## config.mk

```make
export PLATFORM = asap7
export DESIGN_NAME = fifo_consumer
export DESIGN_NICKNAME = d
export VERILOG_FILES = /design/src/rtl/fifo_consumer.sv
export SDC_FILE = /design/constraint.sdc
export NUM_CORES = 1
export LEC_CHECK = 0
export ABC_AREA = 1
export BUFFER_PORTS_ARGS = -buffer_cell BUFx2_ASAP7_75t_R
export CAP_MARGIN = 20
export CORE_ASPECT_RATIO = 1.25
export CORE_MARGIN = 2
export CORE_UTILIZATION = 58
export CORNER = BC
export CTS_BUF_LIST = BUFx8_ASAP7_75t_R
export DETAILED_ROUTE_END_ITERATION = 6
export GPL_TIMING_DRIVEN = 0
export PLACE_DENSITY_LB_ADDON = 0.08
export SLEW_MARGIN = 10
export SYNTH_ARGS = -nofsm -noshare
export SYNTH_HDL_FRONTEND = slang
export SYNTH_SLANG_ARGS = --single-unit
```

## constraint.sdc

```tcl
# times in ps, capacitances in fF
create_clock -name clk -period 695 [get_ports clk]
set_clock_uncertainty 20 [all_clocks]
set_input_delay 208.5 -clock clk [delete_from_list [all_inputs] [get_ports clk]]
set_output_delay 208.5 -clock clk [all_outputs]
set_load 2 [all_outputs]
```

## src/rtl/fifo_consumer.sv

```systemverilog
// Burst drain engine: pops a programmed number of words from the FIFO and writes them to consecutive SRAM addresses.
// Latency: start -> WAIT next cycle; BURST one cycle later when the FIFO holds a full chunk; first SRAM write one cycle after the first pop.
// Backpressure: waits in WAIT until fifo_count covers the whole next chunk, so a burst never underflows; the SRAM side never stalls.
module fifo_consumer #(
    parameter int DATA_W    = 32,
    parameter int ADDR_W    = 16,
    parameter int LEN_W     = 16,
    parameter int CNT_W     = 6,
    parameter int BURST_LEN = 8
) (
    input  logic              clk,
    input  logic              rst,
    input  logic              start,
    input  logic [ADDR_W-1:0] base_addr,
    input  logic [LEN_W-1:0]  total_len,
    output logic              busy,
    output logic              done,
    input  logic [CNT_W-1:0]  fifo_count,
    output logic              fifo_rd_en,
    input  logic [DATA_W-1:0] fifo_rd_data,
    output logic              mem_wen,
    output logic [ADDR_W-1:0] mem_addr,
    output logic [DATA_W-1:0] mem_wdata
);

    // Comparison width wide enough for both the remaining length and the FIFO count.
    localparam int CMP_W = (LEN_W > CNT_W) ? LEN_W : CNT_W;
    localparam logic [CMP_W-1:0] BURST_MAX = CMP_W'(BURST_LEN);

    typedef enum logic [5:0] {
        S_IDLE   = 6'b000001,
        S_WAIT   = 6'b000010,
        S_BURST  = 6'b000100,
        S_BDONE  = 6'b001000,
        S_BNDONE = 6'b010000,
        S_DONE   = 6'b100000
    } state_t;

    state_t            state;
    state_t            state_nxt;
    logic [LEN_W-1:0]  remaining;
    logic [CNT_W-1:0]  beat_cnt;
    logic [ADDR_W-1:0] wr_ptr;
    logic              wen_q;
    logic [CMP_W-1:0]  remaining_ext;
    logic [CMP_W-1:0]  count_ext;
    logic [CMP_W-1:0]  chunk;
    logic              chunk_ready;

    // Size of the next burst and whether the FIFO already holds all of it.
    always_comb begin
        remaining_ext = CMP_W'(remaining);
        count_ext     = CMP_W'(fifo_count);
        chunk         = (remaining_ext < BURST_MAX) ? remaining_ext : BURST_MAX;
        chunk_ready   = (count_ext >= chunk);
    end

    // State register.
    always_ff @(posedge clk or posedge rst) begin
        if (rst) begin
            state <= S_IDLE;
        end else begin
            state <= state_nxt;
        end
    end

    // Next-state logic and state-decoded control outputs.
    always_comb begin
        state_nxt  = state;
        fifo_rd_en = 1'b0;
        busy       = 1'b1;
        done       = 1'b0;
        case (state)
            S_IDLE: begin
                busy = 1'b0;
                if (start) begin
                    state_nxt = (total_len == '0) ? S_DONE : S_WAIT;
                end
            end
            S_WAIT: begin
                if (chunk_ready) begin
                    state_nxt = S_BURST;
                end
            end
            S_BURST: begin
                fifo_rd_en = 1'b1;
                if (beat_cnt == CNT_W'(1)) begin
                    state_nxt = S_BDONE;
                end
            end
            S_BDONE: begin
                state_nxt = (remaining == '0) ? S_DONE : S_BNDONE;
            end
            S_BNDONE: begin
                state_nxt = S_WAIT;
            end
            S_DONE: begin
                done      = 1'b1;
                state_nxt = S_IDLE;
            end
            default: begin
                state_nxt = S_IDLE;
            end
        endcase
    end

    // Counters, write pointer and the one-cycle delayed write strobe matching the FIFO read latency.
    always_ff @(posedge clk or posedge rst) begin
        if (rst) begin
            remaining <= '0;
            beat_cnt  <= '0;
            wr_ptr    <= '0;
            wen_q     <= 1'b0;
        end else begin
            wen_q <= fifo_rd_en;
            if (wen_q) begin
                wr_ptr <= wr_ptr + ADDR_W'(1);
            end
            case (state)
                S_IDLE: begin
                    if (start) begin
                        wr_ptr    <= base_addr;
                        remaining <= total_len;
                    end
                end
                S_WAIT: begin
                    if (chunk_ready) begin
                        beat_cnt <= chunk[CNT_W-1:0];
                    end
                end
                S_BURST: begin
                    beat_cnt  <= beat_cnt - CNT_W'(1);
                    remaining <= remaining - LEN_W'(1);
                end
                default: begin
                end
            endcase
        end
    end

    // Write data is only presented while the strobe is up so the bus idles at zero.
    assign mem_wen   = wen_q;
    assign mem_addr  = wr_ptr;
    assign mem_wdata = wen_q ? fifo_rd_data : '0;

endmodule

```

# Yosys cells after proc, flatten, opt, wreduce, memory -nomap -nowiden
# Cells that the tools add are included.
dict set report classes {
  add_sub_neg 3
  order_cmp 2
  eq_ne 10
  mux 18
  n_reduce_logical 7
}
# op n
set op_table {}
lappend op_table {{$mux 16} 5}
lappend op_table {{$mux 6} 6}
lappend op_table {{$logic_not 16->1} 2}
lappend op_table {{$mux 32} 1}
lappend op_table {{$pmux 16 s2} 1}
lappend op_table {{$pmux 6 s5} 1}
lappend op_table {{$add 16x1->16 const B} 1}
lappend op_table {{$ge 6x16->1} 1}
lappend op_table {{$lt 16x4->1 const B} 1}
lappend op_table {{$sub 16x1->16 const B} 1}
lappend op_table {{$eq 6x1->1 const B} 2}
lappend op_table {{$pmux 6 s2} 1}
lappend op_table {{$eq 6x2->1 const B} 1}
lappend op_table {{$eq 6x3->1 const B} 1}
lappend op_table {{$eq 6x4->1 const B} 1}
lappend op_table {{$eq 6x5->1 const B} 1}
lappend op_table {{$eq 6x6->1 const B} 1}
lappend op_table {{$ne 2x2->1 const B} 3}
lappend op_table {{$sub 6x1->6 const B} 1}
lappend op_table {{$reduce_and 2->1} 2}
lappend op_table {{$reduce_bool 2->1} 2}
lappend op_table {{$mux 1} 3}
lappend op_table {{$reduce_and 3->1} 1}
dict set report word_totals {
  register_bits 45
  inputBits 73
  wordCells 45
}

# Longest topological paths before layout
# Gate-level depths: netlist of run 1.
dict set report logic_depth {
  ltp_word 5
  ltp_mapped 11
  mapped_depth_nobuf 11
}

# Worst setup path before layout of run 1
# No wires, ideal clock.
dict set report synth_timing {
  kind {input-to-output}
  from {input port fifo_rd_data[0]}
  to {output port mem_wdata[0]}
  t_arrival_ps 222.6
  path_slack_ps 243.9
  stages 1
  cell_sequence {AND2x2}
}
dict set report synth_between {
  elab_chain_cells 1
}
# element line
set synth_lines {}
lappend synth_lines {{from (decl)} 20} ;# input logic [DATA_W-1:0] fifo_rd_data,
lappend synth_lines {{$mux 32} 144} ;# assign mem_wdata = wen_q ? fifo_rd_data : '0;
lappend synth_lines {{to (decl)} 23} ;# output logic [DATA_W-1:0] mem_wdata
# No other way between the ends.

# Worst setup path in the final report of run 1
dict set report layout_timing {
  from {input port fifo_rd_data[22]}
  to {output port mem_wdata[22]}
}
# The elaborated chain is that of the path after synthesis.

==> summary.txt, run 1 <==
Outcome
  – Status: complete, no violations

Timing
  – Fin. max-slew vios: 0
  – Setup TNS: 0 ps
  – Min Hold Slack: 23.8 ps
  – Rel. slew slack: 0.767
  – Max Clk Rate: 2100 MHz
  – Final Hold Fails: 0
  – Part of the cycle the worst path needs: 0.686
  – RSZ-0062 raised after global routing: false
  – Fin crit period: 477 ps
  – Setup violations, final: 0
  – Slew @ Worst Pin: 74.5 ps

Synth
  – Flops & latches, synth: 45
  – Post-synth top area cell: DFFASRHQNx1
  – Top cells by area, synth: DFFASRHQNx1 (34%), AND2x2 (8.4%), AO21x1 (6.5%)
  – Main synth FF type: DFFASRHQNx1
  – Synthesized cell area: 49.8 um2
  – Avg Cell Area, Syn: 0.127 um2
  – Post-synth top area share: 0.343
  – Synth top cells by count: INVx1 (57), AND2x2 (48), DFFASRHQNx1 (45), AO21x1 (37), NAND2x1 (33)
  – Yosys cell types: 39
  – Seq/Total Area, Yosys: 0.343
  – Most common cell in the netlist: INVx1
  – Asr flop ratio synth: 1.00
  – Synth Warn #: 1
  – Synthesized instance count: 393

Critical path
  – Critical Path RT: 467 ps
  – Crit Path Max Fanout: 1
  – CP Launch Type: primary input
  – Crit path arrival time: 248 ps
  – Crit end category: primary output
  – Critical path type: in -> out

Pwr
  – Power Internal: 223 uW
  – Logic pwr share: 0.431
  – Final Power: 362 uW
  – Psw: 139 uW
  – Reg power frac: 0.375
  – VDD IR max: 1840 uV
  – Clock Power Share: 0.194
  – Net Sw Frac: 0.384
  – Leak: 0.0387 uW
  – Power Density: 5620 nW/um2

Placement
  – Routability cong.: 0.567
  – Hpwl dp: 1.07 mm
  – Port buffer count: 124
  – Post-place instance area: 63.4 um2

Routing
  – Avg WL per Cell: 1.98 um
  – Wire length on M4: 168 um
  – DR iter-0 viols: 92
  – Wire length on M3: 604 um
  – DR DRC count: 0
  – Final wirelength: 1.27 mm
  – DRT antenna net count: 0
  – Vias/cell: 6.39
  – First-pass DRT Iterations: 2
  – M2 wire length: 453 um
  – Vias: 4120
  – Top sig layer: M5

Clock tree
  – CTS Hold Buffers Added: 0
  – CTS buffer count: 5
  – CTS root buf: BUFx8
  – PostCTS Resize Cnt: 0
  – Post-CTS setup buffer count: 0
  – Sinks on Clock Net: 45
  – Max Buffers Root-to-Sink: 2
  – TritonCTS clock tree: done
  – Worst-Skew Late Latency: 38 ps
  – H-tree levels: 2
  – Worst-path clk slew: 14 ps

Finish
  – Finished Cell Area: 64.5 um2
  – Share of cells above drive strength 1: 0.436
  – Post-layout util: 0.787
  – Antenna cell count: 0
  – Final #Nets: 643
  – Syn-to-layout area delta: 29.5%

Global route
  – Gr usage total: 0.0855
  – Global-route wire length before repair: 1.97 mm
  – Largest net degree at the start of global routing: 20
  – Remaining Overflow, GRT: 0
  – Number of global-route vias before repair: 3883

Die
  – Die extent in x: 12.3 um
  – Die H: 14.4 um
  – Initial core utilization: 0.607
  – Ports: 125
  – Die area: 176 um2
  – Core area: 82.0 um2
  – Cell Rows: 37

Hold path
  – Hold Path Class: reg -> reg

Flow run
  – Max_cap viols: 0
critical path, cell delays in order:
cell,delay (ps)
BUFx2,11
AND2x2,13
BUFx2,15
cell families after synthesis:
family,synth area share
other cells,0.000878
simple gates,0.332
buf+inv,0.0858
compound gates,0.216
flops,0.343
xor+xnor,0.0228
routing by layer:
layer	GRT usage	vias up
M1	-	1595
M2	0.190	2181
M3	0.170	303
M4	0.0324	41
M5	0.0249	0
M6	0	0
M7	0	-
path summary, 6_finish.rpt:
| kind | to | slack, ps | from | cells past startpoint |
|---|---|---|---|---|
| max in group asynchronous | remaining[13]$_DFFE_PP0P_ | 416 | rst | 4 |
| worst min-delay path | remaining[5]$_DFFE_PP0P_ | 24 | remaining[5]$_DFFE_PP0P_ | 1 |
| min in group asynchronous | state[4]$_DFFE_PP0P_ | 164 | rst | 2 |
| worst min register to register | remaining[5]$_DFFE_PP0P_ | 24 | remaining[5]$_DFFE_PP0P_ | 1 |
| worst max register to register | beat_cnt[2]$_DFFE_PP0P_ | 444 | remaining[9]$_DFFE_PP0P_ | 11 |
| worst max-delay path | mem_wdata[22] | 218 | fifo_rd_data[22] | 3 |
sequential cells by signal (all words and copies together) (netlist names):
register	cells
remaining	16
state	6
beat_cnt	6
mem_addr	16
mem_wen	1
power by group through the flow:
stage | registers (uW) | logic [uW] | clock network [uW]
floorplan | 135 | 123 | 0
global placement | 137 | 152 | 0
detailed placement | 138 | 156 | 0
CTS | 136 | 157 | 70.8
global route | 137 | 163 | 74.3
finish | 136 | 156 | 70.5
final cells by class:
class,count,area [um2]
buffer,12,1.34
clock buffer,5,0.875
clock inverter,3,0.219
fill,436,17.5
inverter,64,2.93
multi-input combinational,271,28.4
sequential,45,17.1
tap,74,2.16
tie,45,1.97
timing repair buffer,126,9.54
per-stage QoR:
| step | instances | setup slack (ps) |
|---|---|---|
| floorplan | 437 | 244 |
| global placement | 635 | 219 |
| detailed placement | 637 | 218 |
| CTS | 645 | 218 |
| global route | 645 | 217 |
| finish | 645 | 218 |
cells in the final DEF, fill, tap and decap left out, drive strengths merged:
cell	n
AO22	2
NAND2	41
TIEHI	45
AND3	13
XNOR2	1
AND5	2
OR5	3
DFFASRHQN	45
AO32	9
AND2	49
NOR2	34
NOR3	2
AO21	39
INV	67
OAI21	15
NAND3	6
BUF	143
OR3	3
AO221	3
OR4	6
OA21	18
AND4	3
AOI21	12
XOR2	6
OAI22	4
Note: power is estimated with default switching activity, not from simulation.
==> run 2: changes to the inputs <==
Settings changed: ABC_AREA 1 to 0, CORE_UTILIZATION 58 to 47.
Clock period 695 ps to 420 ps, I/O delays scaled along.
==> summary.txt, run 2 <==
Finish
  – Post-layout util: 0.649
  – Final #Nets: 589
  – Finished Cell Area: 58.7 um2
  – FF+latch area: 17.1 um2
  – Multi-input gate area: 23.7 um2
  – Syn-to-layout area delta: 32.9%
  – Most frequent cells in the layout: BUFx2 (141), DFFASRHQNx1 (45), TIEHIx1 (45), AND2x2 (44), INVx1 (42)
  – Most common cell after layout, fill and taps aside: BUFx2
  – Final cell count without fillers: 593
  – Antenna cell count: 0
  – # fillers: 530
  – Share of cells above drive strength 1: 0.435

Routing
  – Vias/cell: 6.42
  – First-pass DRT Iterations: 4
  – Avg WL per Cell: 2.02 um
  – Vias: 3806
  – Final wirelength: 1.20 mm
  – DRT antenna net count: 0
  – DR iter-0 viols: 82
  – DR DRC count: 0

Critical path
  – Worst reg2reg endpoint: beat_cnt[2]$_DFFE_PP0P_
  – CP cell instances: NAND2x1, OR4x1, BUFx2, INVx2, BUFx2, BUFx2
  – Critical path type: reg -> out
  – Crit path arrival time: 232 ps
  – Critical Path RT: 274 ps
  – CP top delay family: buffers and inverters
  – Worst path bufs/invs: 4
  – Slowest CP cell: DFFASRHQNx1
  – Critical Path Start: state[4]$_DFFE_PP0P_
  – CP Launch Type: register
  – CP endpoint: fifo_rd_en
  – Crit path depth: 6
  – Worst reg2reg startpoint: remaining[8]$_DFFE_PP0P_
  – Crit Path Max Fanout: 11
  – Worst R2R Path Depth: 7
  – CP peak stage delay: 58 ps
  – Most common cell on crit path: BUFx2
  – Crit end category: primary output
  – R2R Setup Slk: 160 ps

Synth
  – Top cells by area, synth: DFFASRHQNx1 (39%), AND2x2 (8.7%), AO21x1 (6.5%)
  – Synth top cells by count: DFFASRHQNx1 (45), AND2x2 (44), INVx1 (42), AO21x1 (33), AND3x1 (27)
  – Simple-gate share of the synthesized area: 0.274
  – Avg Cell Area, Syn: 0.130 um2
  – Asr flop ratio synth: 1.00
  – Synthesized cell area: 44.1 um2
  – Main combinational cell family by area after synthesis: simple AND/OR/NAND/NOR gates
  – Synthesized instance count: 339
  – Seq/Total Area, Yosys: 0.387
  – Yosys cell types: 32
  – Flops & latches, synth: 45
  – Most common cell in the netlist: DFFASRHQNx1
  – Synth Warn #: 1
  – Post-synth top area cell: DFFASRHQNx1
  – Post-synth top area share: 0.387
  – Area share of fa/ha/maj cells after synthesis: 0
  – Compound-cell area share of the yosys netlist: 0.231
  – XOR/XNOR Fraction of Synth Area: 0.0334
  – Main synth FF type: DFFASRHQNx1

Placement
  – Post-place instance area: 57.7 um2
  – Port buffer count: 124
  – Routability cong.: 0.548
  – Cells after DPL: 587
  – Hpwl dp: 1.00 mm

Global route
  – Number of global-route vias before repair: 3566
  – Global-route wire length before repair: 1.85 mm
  – Remaining Overflow, GRT: 0
  – Gr usage total: 0.0750
  – Largest net degree at the start of global routing: 20

Die
  – Initial core utilization: 0.488
  – Die H: 14.8 um
  – Die extent in x: 12.7 um
  – Core area: 90.4 um2
  – Die area: 188 um2
  – Cell Rows: 39
  – Ports: 125

Pwr
  – Reg power frac: 0.346
  – Clock Power Share: 0.105
  – Net Sw Frac: 0.405
  – Final Power: 1010 uW
  – Logic pwr share: 0.549
  – VDD IR max: 4020 uV
  – Leak: 0.0308 uW
  – Power Internal: 599 uW
  – Psw: 408 uW
  – Power Density: 17200 nW/um2

Hold path
  – Hold Path Class: reg -> reg

Clock tree
  – Sinks on Clock Net: 45
  – Max Buffers Root-to-Sink: 2
  – Post-CTS setup buffer count: 0
  – CTS Hold Buffers Added: 0
  – CTS root buf: BUFx8
  – Worst-Skew Late Latency: 37 ps
  – H-tree levels: 2
  – PostCTS Resize Cnt: 0
  – TritonCTS clock tree: done
  – Worst-path clk slew: 12 ps
  – CTS buffer count: 5

Timing
  – Setup TNS: 0 ps
  – Final Hold Fails: 0
  – Fin. max-slew vios: 0
  – Slew @ Worst Pin: 118 ps
  – Fin crit period: 378 ps
  – Rel. slew slack: 0.630
  – Max Clk Rate: 2640 MHz
  – RSZ-0062 raised after global routing: false
  – Part of the cycle the worst path needs: 0.900
  – Setup violations, final: 0

Flow run
  – Max_cap viols: 0

Outcome
  – Status: complete, no violations
-- run 2: cell families (layout without fill, tap and decap cells) --
kind of cell	Yosys count	in the layout
other cells	1	45
flops	45	45
xor+xnor	9	9
simple gates	131	131
buf+inv	62	194
compound gates	91	91
-- run 2: per-layer routing --
metal / track usage / vias up / wire length [um]
M6: 0 / 0 / 0
M2: 0.157 / 1942 / 417
M3: 0.152 / 287 / 568
M5: 0.0318 / 0 / 76
M4: 0.0244 / 77 / 136
M7: 0 / - / 0
M1: - / 1500 / -
-- run 2: worst min path at each step --
stage	from	to	slack, ps	cells past startpoint
floorplan	beat_cnt[5]$_DFFE_PP0P_	beat_cnt[5]$_DFFE_PP0P_	22	1
global placement	beat_cnt[5]$_DFFE_PP0P_	beat_cnt[5]$_DFFE_PP0P_	23	1
detailed placement	beat_cnt[5]$_DFFE_PP0P_	beat_cnt[5]$_DFFE_PP0P_	24	1
CTS	beat_cnt[5]$_DFFE_PP0P_	beat_cnt[5]$_DFFE_PP0P_	24	1
global route	beat_cnt[5]$_DFFE_PP0P_	beat_cnt[5]$_DFFE_PP0P_	25	1
finish	beat_cnt[5]$_DFFE_PP0P_	beat_cnt[5]$_DFFE_PP0P_	24	1
-- run 2: power groups by stage --
stage	sequential, uW	clock (uW)	combinational, uW
floorplan	340	0	448
global placement	351	0	548
detailed placement	351	0	554
CTS	348	108	555
global route	354	112	579
finish	349	106	553
-- run 2: area by class of cell --
type / instances / area share
tie: 45 / 0.0336
tap: 78 / 0.0388
clock inverter: 1 / 0.000994
sequential: 45 / 0.291
clock buffer: 5 / 0.0149
timing repair buffer: 126 / 0.160
inverter: 43 / 0.0323
multi-input combinational: 231 / 0.404
buffer: 19 / 0.0241
-- run 2: metrics by stage --
| step | setup slack, ps | hold WS [ps] |
|---|---|---|
| after floorplan | 118 | 21.7 |
| after global routing | 33.2 | 24.8 |
| after CTS | 41.4 | 23.9 |
| final | 41.8 | 24.3 |
| after detailed placement | 83.0 | 23.6 |
| after global placement | 83.2 | 23.4 |
